File: config.mk
export PLATFORM = asap7
export DESIGN_NAME = pwm_multi_periph
export DESIGN_NICKNAME = d
export VERILOG_FILES = /design/src/rtl/pwm_multi_pkg.sv /design/src/rtl/pwm_channel.sv /design/src/rtl/pwm_multi_periph.sv
export SDC_FILE = /design/constraint.sdc
export NUM_CORES = 1
export LEC_CHECK = 0
export ABC_AREA = 1
export BUFFER_PORTS_ARGS = -buffer_cell BUFx2_ASAP7_75t_R
export CORE_MARGIN = 1
export CORE_UTILIZATION = 52
export CORNER = BC
export CTS_CLUSTER_DIAMETER = 10
export CTS_CLUSTER_SIZE = 28
export DETAILED_ROUTE_END_ITERATION = 16
export PLACE_DENSITY = 0.78
export SYNTH_ARGS = -nofsm -noshare
export SYNTH_HDL_FRONTEND = slang
export SYNTH_HIERARCHICAL = 1
export SYNTH_MINIMUM_KEEP_SIZE = 0
export SYNTH_SLANG_ARGS = --single-unit
File: constraint.sdc
# times in ps, capacitances in fF
create_clock -name clk -period 450 [get_ports clk]
set_clock_uncertainty 20 [all_clocks]
set_input_delay 135 -clock clk [delete_from_list [all_inputs] [get_ports clk]]
set_output_delay 135 -clock clk [all_outputs]
set_load 0.5 [all_outputs]
File: src/rtl/pwm_multi_pkg.sv
// Shared register map and helpers for the multi-channel PWM peripheral.
package pwm_multi_pkg;

   localparam int unsigned REG_CTRL   = 0;
   localparam int unsigned REG_STATUS = 1;
   localparam int unsigned REG_IRQ_EN = 2;
   localparam int unsigned REG_INFO   = 3;
   localparam int unsigned CH_BASE    = 4;

   localparam logic [15:0] INFO_LO = 16'h0000;

   // Word index of PERIOD_i (is_duty=0) or DUTY_i (is_duty=1).
   function automatic int unsigned ch_reg_idx(input int unsigned i, input logic is_duty);
      return CH_BASE + 2 * i + 32'(is_duty);
   endfunction

   function automatic logic [31:0] info_word(input int unsigned w, input int unsigned ch);
      return {w[7:0], ch[7:0], INFO_LO};
   endfunction

endpackage

File: src/rtl/pwm_channel.sv
// One PWM channel: wrapping counter, shadow period/duty applied at wrap,
// registered compare output and carry-out.
module pwm_channel #(
   parameter int unsigned W = 32
) (
   input  logic         clk,
   input  logic         rst_n,
   input  logic         en,
   input  logic         inv,
   input  logic [W-1:0] per_prog,
   input  logic [W-1:0] duty_prog,
   output logic         pwm,
   output logic         co,
   output logic         co_nxt
);

   logic [W-1:0] cnt_q, cnt_d;
   logic [W-1:0] per_a_q, per_a_d;
   logic [W-1:0] duty_a_q, duty_a_d;
   logic         pwm_q, pwm_d;
   logic         co_q, co_d;
   logic         last;

   always_comb begin
      // NOTE: every comb output gets a default first, so no path can infer a latch.
      cnt_d    = cnt_q;
      per_a_d  = per_a_q;
      duty_a_d = duty_a_q;
      pwm_d    = inv;
      co_d     = 1'b0;
      last     = (per_a_q != '0) && (cnt_q == per_a_q - W'(1));

      if (!en || per_a_q == '0) begin
         // Parked: shadows keep tracking the programmed values, so enabling
         // (or leaving a zero period) starts from the current settings.
         cnt_d    = '0;
         per_a_d  = per_prog;
         duty_a_d = duty_prog;
      end else begin
         pwm_d = (cnt_q < duty_a_q) ^ inv;
         co_d  = last;
         if (last) begin
            cnt_d    = '0;
            per_a_d  = per_prog;
            duty_a_d = duty_prog;
         end else begin
            cnt_d = cnt_q + W'(1);
         end
      end
   end

   always_ff @(posedge clk or negedge rst_n) begin
      if (!rst_n) begin
         cnt_q    <= '0;
         per_a_q  <= '0;
         duty_a_q <= '0;
         pwm_q    <= 1'b0;
         co_q     <= 1'b0;
      end else begin
         // NOTE: non-blocking updates so all flops sample pre-edge values together.
         cnt_q    <= cnt_d;
         per_a_q  <= per_a_d;
         duty_a_q <= duty_a_d;
         pwm_q    <= pwm_d;
         co_q     <= co_d;
      end
   end

   assign pwm    = pwm_q;
   assign co     = co_q;
   assign co_nxt = co_d;

endmodule

File: src/rtl/pwm_multi_periph.sv
// Multi-channel PWM peripheral on the PicoMem slave bus: register file,
// registered read mux, sticky carry-out status and maskable interrupt.
module pwm_multi_periph
   import pwm_multi_pkg::*;
#(
   parameter int unsigned CH     = 4,
   parameter int unsigned W      = 32,
   parameter int unsigned ADDR_W = 8
) (
   input  logic              clk,
   input  logic              rst_n,
   input  logic [ADDR_W-1:0] addr,
   input  logic              write,
   input  logic [31:0]       wrdata,
   output logic [31:0]       rddata,
   output logic [CH-1:0]     pwm,
   output logic [CH-1:0]     co,
   output logic              irq
);

   logic [31:0]     widx;
   logic [2*CH-1:0] ctrl_q, ctrl_d;
   logic [CH-1:0]   status_q, status_d;
   logic [CH-1:0]   irq_en_q, irq_en_d;
   logic [W-1:0]    per_q [CH];
   logic [W-1:0]    per_d [CH];
   logic [W-1:0]    duty_q [CH];
   logic [W-1:0]    duty_d [CH];
   logic [31:0]     rddata_q, rddata_d;
   logic [CH-1:0]   w1c;
   logic [CH-1:0]   co_set;
   logic            unused_bits;

   assign widx        = 32'(addr[ADDR_W-1:2]);
   assign unused_bits = ^{addr[1:0], wrdata};

   always_comb begin
      ctrl_d   = ctrl_q;
      irq_en_d = irq_en_q;
      per_d    = per_q;
      duty_d   = duty_q;
      w1c      = '0;
      if (write) begin
         if (widx == REG_CTRL)   ctrl_d   = wrdata[2*CH-1:0];
         if (widx == REG_STATUS) w1c      = wrdata[CH-1:0];
         if (widx == REG_IRQ_EN) irq_en_d = wrdata[CH-1:0];
         for (int unsigned i = 0; i < CH; i++) begin
            if (widx == ch_reg_idx(i, 1'b0)) per_d[i]  = wrdata[W-1:0];
            if (widx == ch_reg_idx(i, 1'b1)) duty_d[i] = wrdata[W-1:0];
         end
      end
      // A new carry-out on the same edge as a clear keeps the flag set.
      status_d = (status_q & ~w1c) | co_set;
   end

   always_comb begin
      rddata_d = '0;
      if (widx == REG_CTRL)   rddata_d = 32'(ctrl_q);
      if (widx == REG_STATUS) rddata_d = 32'(status_q);
      if (widx == REG_IRQ_EN) rddata_d = 32'(irq_en_q);
      if (widx == REG_INFO)   rddata_d = info_word(W, CH);
      for (int unsigned i = 0; i < CH; i++) begin
         if (widx == ch_reg_idx(i, 1'b0)) rddata_d = 32'(per_q[i]);
         if (widx == ch_reg_idx(i, 1'b1)) rddata_d = 32'(duty_q[i]);
      end
   end

   always_ff @(posedge clk or negedge rst_n) begin
      if (!rst_n) begin
         // NOTE: the register file is a handful of flops, not a RAM, so every entry is reset.
         ctrl_q   <= '0;
         status_q <= '0;
         irq_en_q <= '0;
         per_q    <= '{default: '0};
         duty_q   <= '{default: '0};
         rddata_q <= '0;
      end else begin
         ctrl_q   <= ctrl_d;
         status_q <= status_d;
         irq_en_q <= irq_en_d;
         per_q    <= per_d;
         duty_q   <= duty_d;
         rddata_q <= rddata_d;
      end
   end

   for (genvar g = 0; g < CH; g++) begin : g_ch
      pwm_channel #(.W(W)) u_ch (
         .clk       (clk),
         .rst_n     (rst_n),
         .en        (ctrl_q[g]),
         .inv       (ctrl_q[CH+g]),
         .per_prog  (per_q[g]),
         .duty_prog (duty_q[g]),
         .pwm       (pwm[g]),
         .co        (co[g]),
         .co_nxt    (co_set[g])
      );
   end

   assign rddata = rddata_q;
   assign irq    = |(status_q & irq_en_q);

endmodule

==> flow_summary.yaml, run 1 <==
critical_path:
  path_buf_inv: 1
  cp_cell_sequence: "NAND2x2 -> NOR2x2 -> NAND2x1 -> NOR2x2 -> XOR2x2 -> NOR2x1 -> NAND2x1 -> NOR2x1 -> NAND2x1 -> NOR3x1 -> AOI21x1 -> BUFx24 -> NAND2x1 -> NAND2x1"
  r2r_end: "g_ch[0].u_ch/per_a_q[15]"
  start_kind: "flip-flop"
  worst-setup-path-type: "reg -> reg"
  path_depth: 14
  crit_top_cell: "NAND2x1"
  crit_slowest_cell: "DFFASRHQNx1"
  cp-end-kind: "flip-flop"
  crit_fanout: 72
  r2r_start: "g_ch[0].u_ch/per_a_q[1]"
  cp-startpoint: "g_ch[0].u_ch/per_a_q[1]"
  timing.reg2reg.setup_slack_ps: 21
  ff2ff_path_depth: 14
  cp_data_arrival_time_ps: 470
  cp-endpoint: "g_ch[0].u_ch/per_a_q[15]"
  required_ps: 491
  crit_path_max_incr_delay_ps: 67
  cp_top_family: "simple AND/OR/NAND/NOR gates"
yosys:
  synthFlopType: "DFFASRHQNx1"
  synth_top_area_share_pct: 38.52
  synth_cell_types: 42
  synth_cells: 5215
  synth.avg_cell_area_um2: 0.1313
  synthTopCellsByArea: "DFFASRHQNx1 39%, NAND2x1 15%, NOR2x1 7.3%"
  yosys_register_bits: 696
  ys_seq_area_share_pct: 38.52
  synth_area_um2: 685.0
  synth_top_area_cell: "DFFASRHQNx1"
  synth_warnings: 36
  synth-async-reset-ratio_pct: 100.0
layout:
  antennaDiodeCount: 0
  final_cell_mix: "1154 x NAND2x1, 823 x INVx1, 696 x DFFASRHQNx1, 696 x TIEHIx1, 570 x NOR2x1"
  nFillCells: 6515
  final_common_cell: "NAND2x1"
  fin_area_um2: 736.4
  syn_to_final_growth_pct: 7.514
  num-nets-final: 5929
  drive_gt1_share_pct: 16.98
drt:
  ant_nets: 0
  first_pass_iters: 4
  via_per_inst: 7.288
  drtIter0Drc: 1215
  route.detailed.drc: 0
  vias: 45570
  routed_wl_mm: 15.79
  wl_per_cell_um: 2.525
run:
  cap_violations: 0
floorplanning:
  num_rows: 134
  initial_core_util_pct: 52.25
  core_um2: 1311
  die_area_um2: 1466
  io_pins: 84
  die_w_um: 38.29
  die_y_um: 38.29
sta:
  setup_viol: 0
  period_needed_ps: 429.1
  final.setup.worst_slack_ps: 20.86
  finalMaxSlewViolations: 0
  finalHoldViolations: 0
  fin_setup_tns_ps: 0
  worst_pin_slew_ps: 238.4
  rsz0062_at_grt: "false"
  fmax_mhz: 2330
  finalCritPeriodShare_pct: 95.36
  maxSlewHeadroom_pct: 25.49
clocking:
  clk_pin_slew_ps: 21
  holdBufCountCts: 0
  htree_levels: 2
  cts_tree: "done"
  cts.repair.resized: 0
  postCtsSetupRepairBufs: 0
  clk_latency_ps: 83
  cts.sinks: 696
  clockRootBuffer: "BUFx8"
  cts_made_buffers: 42
  cts_buffer_depth: 3
global_routing:
  track_usage_pct: 12.75
  grt_overflow: 0
  grt_max_degree: 73
  grt_pass1_wl_mm: 23.33
  grt_pass1_vias: 39460
power:
  intPower_w: 0.004194
  power.switching_w: 0.003141
  power_density_nw_per_um2: 9961
  p_leak_nw: 390.4
  vdd_drop_max_uv: 6345
  p_comb_share_pct: 40.1
  seq_power_share_pct: 32.6
  swShare_pct: 42.82
  pwr-share-clk_pct: 27.3
place:
  placed_cell_area_um2: 715.6
  gp_congestion: 0.6300
  dp_hpwl_mm: 12.31
  dp_slack_ps: 57.87
  io_buffer_count: 81
hold_path:
  hp-class: "reg -> reg"
  min_path_cells: 3
status:
  status: "complete, no violations"
power groups by stage:
stage	logic (W)	registers, W	clock network [W]
after floorplan	0.00266	0.00236	0
after global placement	0.00288	0.00242	0
after detailed placement	0.00291	0.00243	0
after CTS	0.00292	0.00239	0.00200
after global routing	0.00306	0.00240	0.00207
final	0.00294	0.00239	0.00200
stage by stage:
stage          hold WS [ps]  utilization, %  cells  total power (W)
2_1_floorplan         25.28               -   5906         0.005020
3_3_place_gp          28.23           54.58   6178         0.005307
3_5_place_dp          28.66           54.58   6178         0.005338
4_1_cts               23.38           56.18   6253         0.007314
5_1_grt               25.96           56.18   6253         0.007537
6_report              22.93           56.18   6253         0.007336
how the worst min path moves through the flow:
stage	to	slack (ps)	startpoint
2_1_floorplan	g_ch[2].u_ch/per_a_q[5]	25	per_q[37]
3_3_place_gp	g_ch[2].u_ch/duty_a_q[0]	28	g_ch[2].u_ch/duty_a_q[0]
3_5_place_dp	g_ch[0].u_ch/per_a_q[29]	29	per_q[125]
4_1_cts	g_ch[1].u_ch/per_a_q[5]	23	per_q[69]
5_1_grt	g_ch[1].u_ch/per_a_q[5]	26	per_q[69]
6_report	g_ch[2].u_ch/per_a_q[29]	23	per_q[61]
final cells by class:
cell class	instances	area [um2]	share of cell area [%]
inverter	834	36.65	4.977
multi-input combinational	3466	360.6	48.97
clock buffer	47	13.95	1.895
timing repair buffer	150	14.20	1.928
tie	696	30.44	4.134
sequential	696	263.8	35.83
tap	336	9.798	1.330
clock inverter	28	6.911	0.9384
flip-flops by register name (all words and copies together), names as in the netlist:
signal	count
duty_q	128
g_ch.u_ch/cnt_q	128
g_ch.u_ch/duty_a_q	128
g_ch.u_ch/per_a_q	128
per_q	128
rddata	32
ctrl_q	8
g_ch.u_ch/co	4
g_ch.u_ch/pwm	4
irq_en_q	4
status_q	4
synth_stat cells (6+ instances only):
| library cell | count |
|---|---|
| AND2x2 | 154 |
| BUFx2 | 114 |
| OR3x1 | 8 |
| OAI21x1 | 332 |
| OA211x2 | 12 |
| OR2x2 | 12 |
| XNOR2x2 | 92 |
| BUFx6f | 41 |
| NOR2x1 | 570 |
| DFFASRHQNx1 | 696 |
| NAND2x2 | 31 |
| XOR2x2 | 276 |
| NAND2x1 | 1154 |
| AND5x1 | 12 |
| NAND3x1 | 68 |
| AOI21x1 | 64 |
| AND4x1 | 28 |
| NOR3x1 | 35 |
| BUFx12f | 24 |
| NOR2x2 | 36 |
| OR4x1 | 19 |
| AO21x2 | 36 |
| AO22x1 | 6 |
| AOI22x1 | 9 |
| AND3x1 | 97 |
| MAJx2 | 28 |
| AO21x1 | 270 |
| BUFx3 | 34 |
| INVx2 | 6 |
| OA21x2 | 87 |
| INVx1 | 827 |
| AO221x1 | 9 |
cells by family (layout without fill, tap and decap cells):
group / after synthesis / after routing / synth area share (%)
other: 5 / 696 / 0.03193
xor gates and xnor gates: 372 / 372 / 8.719
DFF: 696 / 696 / 38.52
adders and majority gates: 28 / 28 / 0.5364
and+or+nand+nor: 2233 / 2233 / 30.50
AOI/OAI and AO/OA: 833 / 833 / 12.89
buffers and inverters: 1048 / 1059 / 8.799
worst register-to-register path, stage delays in order (launching register included):
cell	delay, ps
DFFASRHQNx1	67
NAND2x2	24
NOR2x2	23
NAND2x1	37
NOR2x2	24
XOR2x2	31
NOR2x1	9
NAND2x1	10
NOR2x1	11
NAND2x1	14
NOR3x1	18
AOI21x1	18
BUFx24	26
NAND2x1	66
NAND2x1	12
layer usage:
metal  GRT usage, %  vias to the layer above  routed length, um
M7                0                        -                  0
M6                0                        0                  7
M5            2.182                        8                411
M4            2.914                      230               2197
M3            26.21                     3410               7850
M2            31.10                    25390               5322
M1                -                    16530                  -
(Power assumes the default switching activity.)
==> run 2, diff against run 1 <==
Settings changed: ABC_AREA 1 to not set.
==> run 2 against run 1 <==
The flow now finishes with violations (slew limit). Critical path depth fell by 4. Via count fell by 9.4%. Clock power shrank 11%. Flip-flop and latch count did not move. Combinational power fell by 34%. Non-clock buffer count up 36. Sequential power up 32%. Clock-buffer cell count down 6. Hold slack got worse by 4.7 ps. Fmax down 0.76%. Largest cell class unchanged. Highest routed layer unchanged.
==> flow_summary.yaml, run 2 <==
floorplanning:
  die_y_um: 35.50
  die_w_um: 35.50
  initial_core_util_pct: 52.56
  core_um2: 1110
  io_pins: 84
  num_rows: 123
  die_area_um2: 1260
sta:
  finalHoldViolations: 0
  setup_viol: 0
  finalMaxSlewViolations: 53
  maxSlewHeadroom_pct: -4.742
  fmax_mhz: 2313
  fin_setup_tns_ps: 0
  rsz0062_at_grt: "false"
  period_needed_ps: 432.4
  worst_pin_slew_ps: 335.2
  finalCritPeriodShare_pct: 96.10
drt:
  first_pass_iters: 4
  vias: 41310
  ant_nets: 0
  via_per_inst: 7.954
  routed_wl_mm: 13.76
  drtIter0Drc: 1607
  route.detailed.drc: 0
  wl_per_cell_um: 2.650
clocking:
  holdBufCountCts: 0
  postCtsSetupRepairBufs: 0
  htree_levels: 2
  cts_buffer_depth: 3
  cts.repair.resized: 0
  clk_latency_ps: 80
  cts.sinks: 696
  cts_made_buffers: 38
  clk_pin_slew_ps: 15
  cts_tree: "done"
  clockRootBuffer: "BUFx8"
critical_path:
  cp_data_arrival_time_ps: 475
  crit_slowest_cell: "DFFASRHQNx1"
  start_kind: "flip-flop"
  crit_top_cell: "AND5x1"
  timing.reg2reg.setup_slack_ps: 18
  cp-end-kind: "flip-flop"
  cp_cell_sequence: "AND4x1 -> AND5x1 -> AND5x1 -> AND2x2 -> XNOR2x2 -> OR5x1 -> OR4x2 -> NAND2x2 -> BUFx6f -> AO21x2"
  cp-startpoint: "g_ch[1].u_ch/per_a_q[0]"
  ff2ff_path_depth: 10
  required_ps: 493
  r2r_start: "g_ch[1].u_ch/per_a_q[0]"
  cp-endpoint: "g_ch[1].u_ch/per_a_q[6]"
  worst-setup-path-type: "reg -> reg"
  r2r_end: "g_ch[1].u_ch/per_a_q[6]"
  crit_fanout: 37
  crit_path_max_incr_delay_ps: 53
layout:
  syn_to_final_growth_pct: 9.236
  num-nets-final: 4904
  nFillCells: 5592
  final_cell_mix: "696 x DFFASRHQNx1, 696 x TIEHIx1, 689 x INVx1"
  antennaDiodeCount: 0
  drive_gt1_share_pct: 21.21
run:
  cap_violations: 0
yosys:
  yosys_register_bits: 696
  synth_top_area_cell: "DFFASRHQNx1"
  ys_seq_area_share_pct: 45.22
  synth_cells: 4182
  synth-async-reset-ratio_pct: 100.0
  synth_warnings: 36
  synthTopCellsByArea: "DFFASRHQNx1 45%, AND3x1 7.4%, XNOR2x2 5.6%"
  yosys.cell_count.top_type: "DFFASRHQNx1"
  synth_top_area_share_pct: 45.22
  synthFlopType: "DFFASRHQNx1"
  synth_cell_types: 44
  synth_area_um2: 583.4
  synth_commonest_cells: "696 x DFFASRHQNx1, 689 x INVx1, 496 x AND3x1"
  synth.avg_cell_area_um2: 0.1395
global_routing:
  grt_pass1_vias: 35490
  grt_max_degree: 176
  grt_pass1_wl_mm: 20.30
  track_usage_pct: 12.70
  grt_overflow: 0
power:
  vdd_drop_max_uv: 5536
  p_leak_nw: 327.6
  power.total_w: 0.006888
  power_density_nw_per_um2: 10810
status:
  violations: "slew limit"
  status: "finished with violations"
place:
  gp_congestion: 0.6203
  io_buffer_count: 81
  dp_hpwl_mm: 10.39
hold_path:
  hp-class: "reg -> reg"
-- run 2: cell types whose count changed after synthesis, sizes merged, moves of 86 or more --
cell / change
AND3: +399
NAND2: -1037
XOR2: -224
XNOR2: +112
AND2: -88
OAI22: +86
AO21: +263
OR3: +97
INV: -144
OAI21: -295
NOR2: -306
-- run 2: kinds of logic (layout without fill, tap and decap cells) --
logic type	Yosys count	in the layout	share of synthesized area, %
other cells	5	696	0.03748
flops	696	696	45.22
compound gates	935	935	17.39
xor+xnor	260	260	7.147
buf+inv	928	940	8.799
fa+ha+maj	8	8	0.1799
simple gates	1350	1350	21.23
-- run 2: area by class of cell --
| cell class | count | area [um2] | area share, % |
|---|---|---|---|
| clock buffers | 41 | 12.00 | 1.883 |
| clock inverters | 23 | 6.065 | 0.9517 |
| inverters | 690 | 30.20 | 4.738 |
| multi-input cells | 2553 | 268.1 | 42.07 |
| flip-flops and latches | 696 | 263.8 | 41.40 |
| well taps | 308 | 8.981 | 1.409 |
| tie cells | 696 | 30.44 | 4.777 |
| repair buffers | 186 | 17.70 | 2.777 |
-- run 2: stage by stage --
step | instances | util (%) | area, um2 | setup WS, ps | hold WS, ps
2_1_floorplan | 4873 | - | 613.7 | 76.14 | 16.87
3_5_place_dp | 5128 | 55.75 | 618.8 | 31.14 | 18.41
3_3_place_gp | 5128 | 55.75 | 618.8 | 34.26 | 18.38
5_1_grt | 5193 | 57.41 | 637.3 | 12.50 | 20.32
6_report | 5193 | 57.41 | 637.3 | 17.57 | 18.25
4_1_cts | 5192 | 57.37 | 636.9 | 24.90 | 18.54
-- run 2: per-layer routing --
metal | wire length (um) | global-route usage [%] | vias up
M1 | - | - | 14640
M2 | 4528 | 30.39 | 23170
M3 | 7131 | 27.18 | 3256
M4 | 1762 | 2.300 | 240
M5 | 334 | 2.146 | 4
M6 | 1 | 0 | 0
M7 | 0 | 0 | -
-- run 2: worst min path at each step --
stage                           start           to  slack, ps  cells after the start
after floorplan           status_q[2]  status_q[2]         17                      1
after global placement    status_q[3]  status_q[3]         18                      1
after detailed placement  status_q[3]  status_q[3]         18                      1
after CTS                 status_q[3]  status_q[3]         19                      1
after global routing      status_q[3]  status_q[3]         20                      1
final                     status_q[3]  status_q[3]         18                      1
-- run 2: critical path, delay by kind of cell (launching register included) --
kind | cells | cell delay [ps]
buffers and inverters | 1 | 23
XOR/XNOR | 1 | 24
AND/OR/NAND/NOR | 7 | 249
AO/OA/AOI/OAI | 1 | 25
flip-flops | 1 | 53
-- run 2: power by group --
group,total (W),internal (W),switching [W]
clock network,0.00178,0.000829,0.000955
registers,0.00316,0.00259,0.000566
logic,0.00195,0.00107,0.000876
total,0.00689,0.00449,0.00240
==> run 3, diff against run 2 <==
Settings changed: CORE_MARGIN 1 to 2.5.
==> run 3 against run 2 <==
Total power hardly changed. Utilization decreased by 0.095 points. Highest routed layer unchanged. Non-clock buffer count fell by 6. Register-to-register slack worse by 5 ps. Global-route usage shrank 1.8 points. Cell area shrank 0.16%. Via count up 0.48%. The flow now finishes without violations.
==> flow_summary.yaml, run 3 (synthesis gave the netlist of run 2 again) <==
sta:
  final.setup.worst_slack_ps: 12.31
  fin_setup_tns_ps: 0
  worst_pin_slew_ps: 182.6
  setup_viol: 0
  maxSlewHeadroom_pct: 42.93
  finalHoldViolations: 0
  period_needed_ps: 437.7
  fmax_mhz: 2285
  finalMaxSlewViolations: 0
  rsz0062_at_grt: "false"
  finalCritPeriodShare_pct: 97.26
clocking:
  cts_made_buffers: 37
  clockRootBuffer: "BUFx8"
  cts_tree: "done"
  cts_buffer_depth: 3
  clk_pin_slew_ps: 17
  cts.repair.resized: 0
  postCtsSetupRepairBufs: 0
  cts.sinks: 696
  holdBufCountCts: 0
  clk_latency_ps: 81
  htree_levels: 2
drt:
  wl_per_cell_um: 2.687
  first_pass_iters: 4
  via_per_inst: 8.005
  ant_nets: 0
  vias: 41510
  route.detailed.drc: 0
  drtIter0Drc: 1279
  routed_wl_mm: 13.93
layout:
  final_util_pct: 57.32
  nFillCells: 5656
  final_cell_mix: "696 x DFFASRHQNx1, 696 x TIEHIx1, 689 x INVx1"
  syn_to_final_growth_pct: 9.056
  antennaDiodeCount: 0
  fin_area_um2: 636.3
  regArea_um2: 263.8
  multi_input_area_um2: 268.1
  drive_gt1_share_pct: 21.08
  num-nets-final: 4897
critical_path:
  ff2ff_path_depth: 10
  r2r_start: "g_ch[0].u_ch/per_a_q[0]"
  crit_fanout: 16
  required_ps: 488
  crit_slowest_cell: "DFFASRHQNx1"
  crit_path_max_incr_delay_ps: 53
  crit_top_cell: "AND5x1"
  cp_data_arrival_time_ps: 475
  worst-setup-path-type: "reg -> reg"
  cp-end-kind: "flip-flop"
  start_kind: "flip-flop"
  r2r_end: "g_ch[0].u_ch/duty_a_q[27]"
  cp_cell_sequence: "AND4x1 -> AND5x1 -> AND5x1 -> AND2x2 -> XNOR2x2 -> OR5x1 -> OR4x2 -> NAND2x2 -> BUFx3 -> AO21x2"
  timing.reg2reg.setup_slack_ps: 12
place:
  dp_slack_ps: 24.14
  placed_cell_area_um2: 618.6
  io_buffer_count: 81
  gp_congestion: 0.6213
  dp_hpwl_mm: 10.59
hold_path:
  hp-class: "reg -> reg"
  hold_end: "status_q[3]"
  hp-start: "status_q[3]"
  min_path_cells: 1
floorplanning:
  io_pins: 84
  die_y_um: 38.50
  die_w_um: 38.50
  initial_core_util_pct: 52.56
  num_rows: 123
  core_um2: 1110
  die_area_um2: 1482
global_routing:
  grt_max_degree: 73
  grt_pass1_wl_mm: 20.62
  grt_pass1_vias: 35840
  m4_usage_pct: 3.043
  grt_overflow: 0
  grt.m3_usage_pct: 23.23
  use_m2_pct: 25.02
  track_usage_pct: 10.93
  grt.busiest_layer: "M2"
power:
  power.total_w: 0.006881
  vdd_drop_max_uv: 5629
  power_density_nw_per_um2: 10810
  p_leak_nw: 326.7
run:
  cap_violations: 0
status:
  status: "complete, no violations"
## run 3: cell types whose count changed in the layout (fill, tap and decap cells not counted), moves of 3 or more
cell and delta:
BUFx3 -8, BUFx6f +3, BUFx8 +4, INVx4 -4
## run 3: how the worst max path moves through the flow
stage,start,to,slack [ps],depth (start not counted)
finish,g_ch[0].u_ch/per_a_q[0],g_ch[0].u_ch/duty_a_q[27],12,10
floorplan,g_ch[1].u_ch/per_a_q[0],status_q[1],76,14
detailed placement,g_ch[0].u_ch/per_a_q[0],g_ch[0].u_ch/duty_a_q[27],24,10
CTS,g_ch[0].u_ch/per_a_q[0],g_ch[0].u_ch/duty_a_q[27],16,10
global route,g_ch[0].u_ch/per_a_q[0],g_ch[0].u_ch/duty_a_q[27],0.3,10
global placement,g_ch[2].u_ch/per_a_q[0],g_ch[2].u_ch/duty_a_q[26],26,10
## run 3: layer usage
| layer | wire [um] | part of all wire [%] | vias to the layer above |
|---|---|---|---|
| M7 | 0 | 0 | - |
| M6 | 11 | 0.079 | 0 |
| M5 | 376 | 2.7 | 16 |
| M4 | 1993 | 14 | 228 |
| M3 | 7167 | 51 | 3447 |
| M2 | 4384 | 31 | 23190 |
| M1 | - | - | 14620 |
## run 3: worst max-delay path, delay by kind of cell (launching register included)
| kind | cells | cell delay (ps) |
|---|---|---|
| AND/OR/NAND/NOR | 7 | 261 |
| flip-flops | 1 | 53 |
| buffers and inverters | 1 | 30 |
| XOR/XNOR | 1 | 24 |
| AO/OA/AOI/OAI | 1 | 20 |
## run 3: cell type report
cell class                      count  share of cell area (%)
Multi-Input combinational cell   2553                   42.14
Sequential cell                   696                   41.47
Tie cell                          696                   4.784
Inverter                          690                   4.746
Timing Repair Buffer              180                   2.672
Clock buffer                       45                   2.035
Tap cell                          308                   1.412
Clock inverter                     17                  0.7493
## run 3: where the power goes
part           internal, W  switching [W]
sequential         0.00259       0.000569
clock             0.000866       0.000915
combinational      0.00107       0.000874
total              0.00452        0.00236
## run 3: stage by stage
stage               hold slack, ps  cells
finish                       19.42   5185
global route                 20.20   5185
CTS                          18.89   5185
detailed placement           18.17   5123
global placement             18.59   5123
floorplan                    16.87   4873
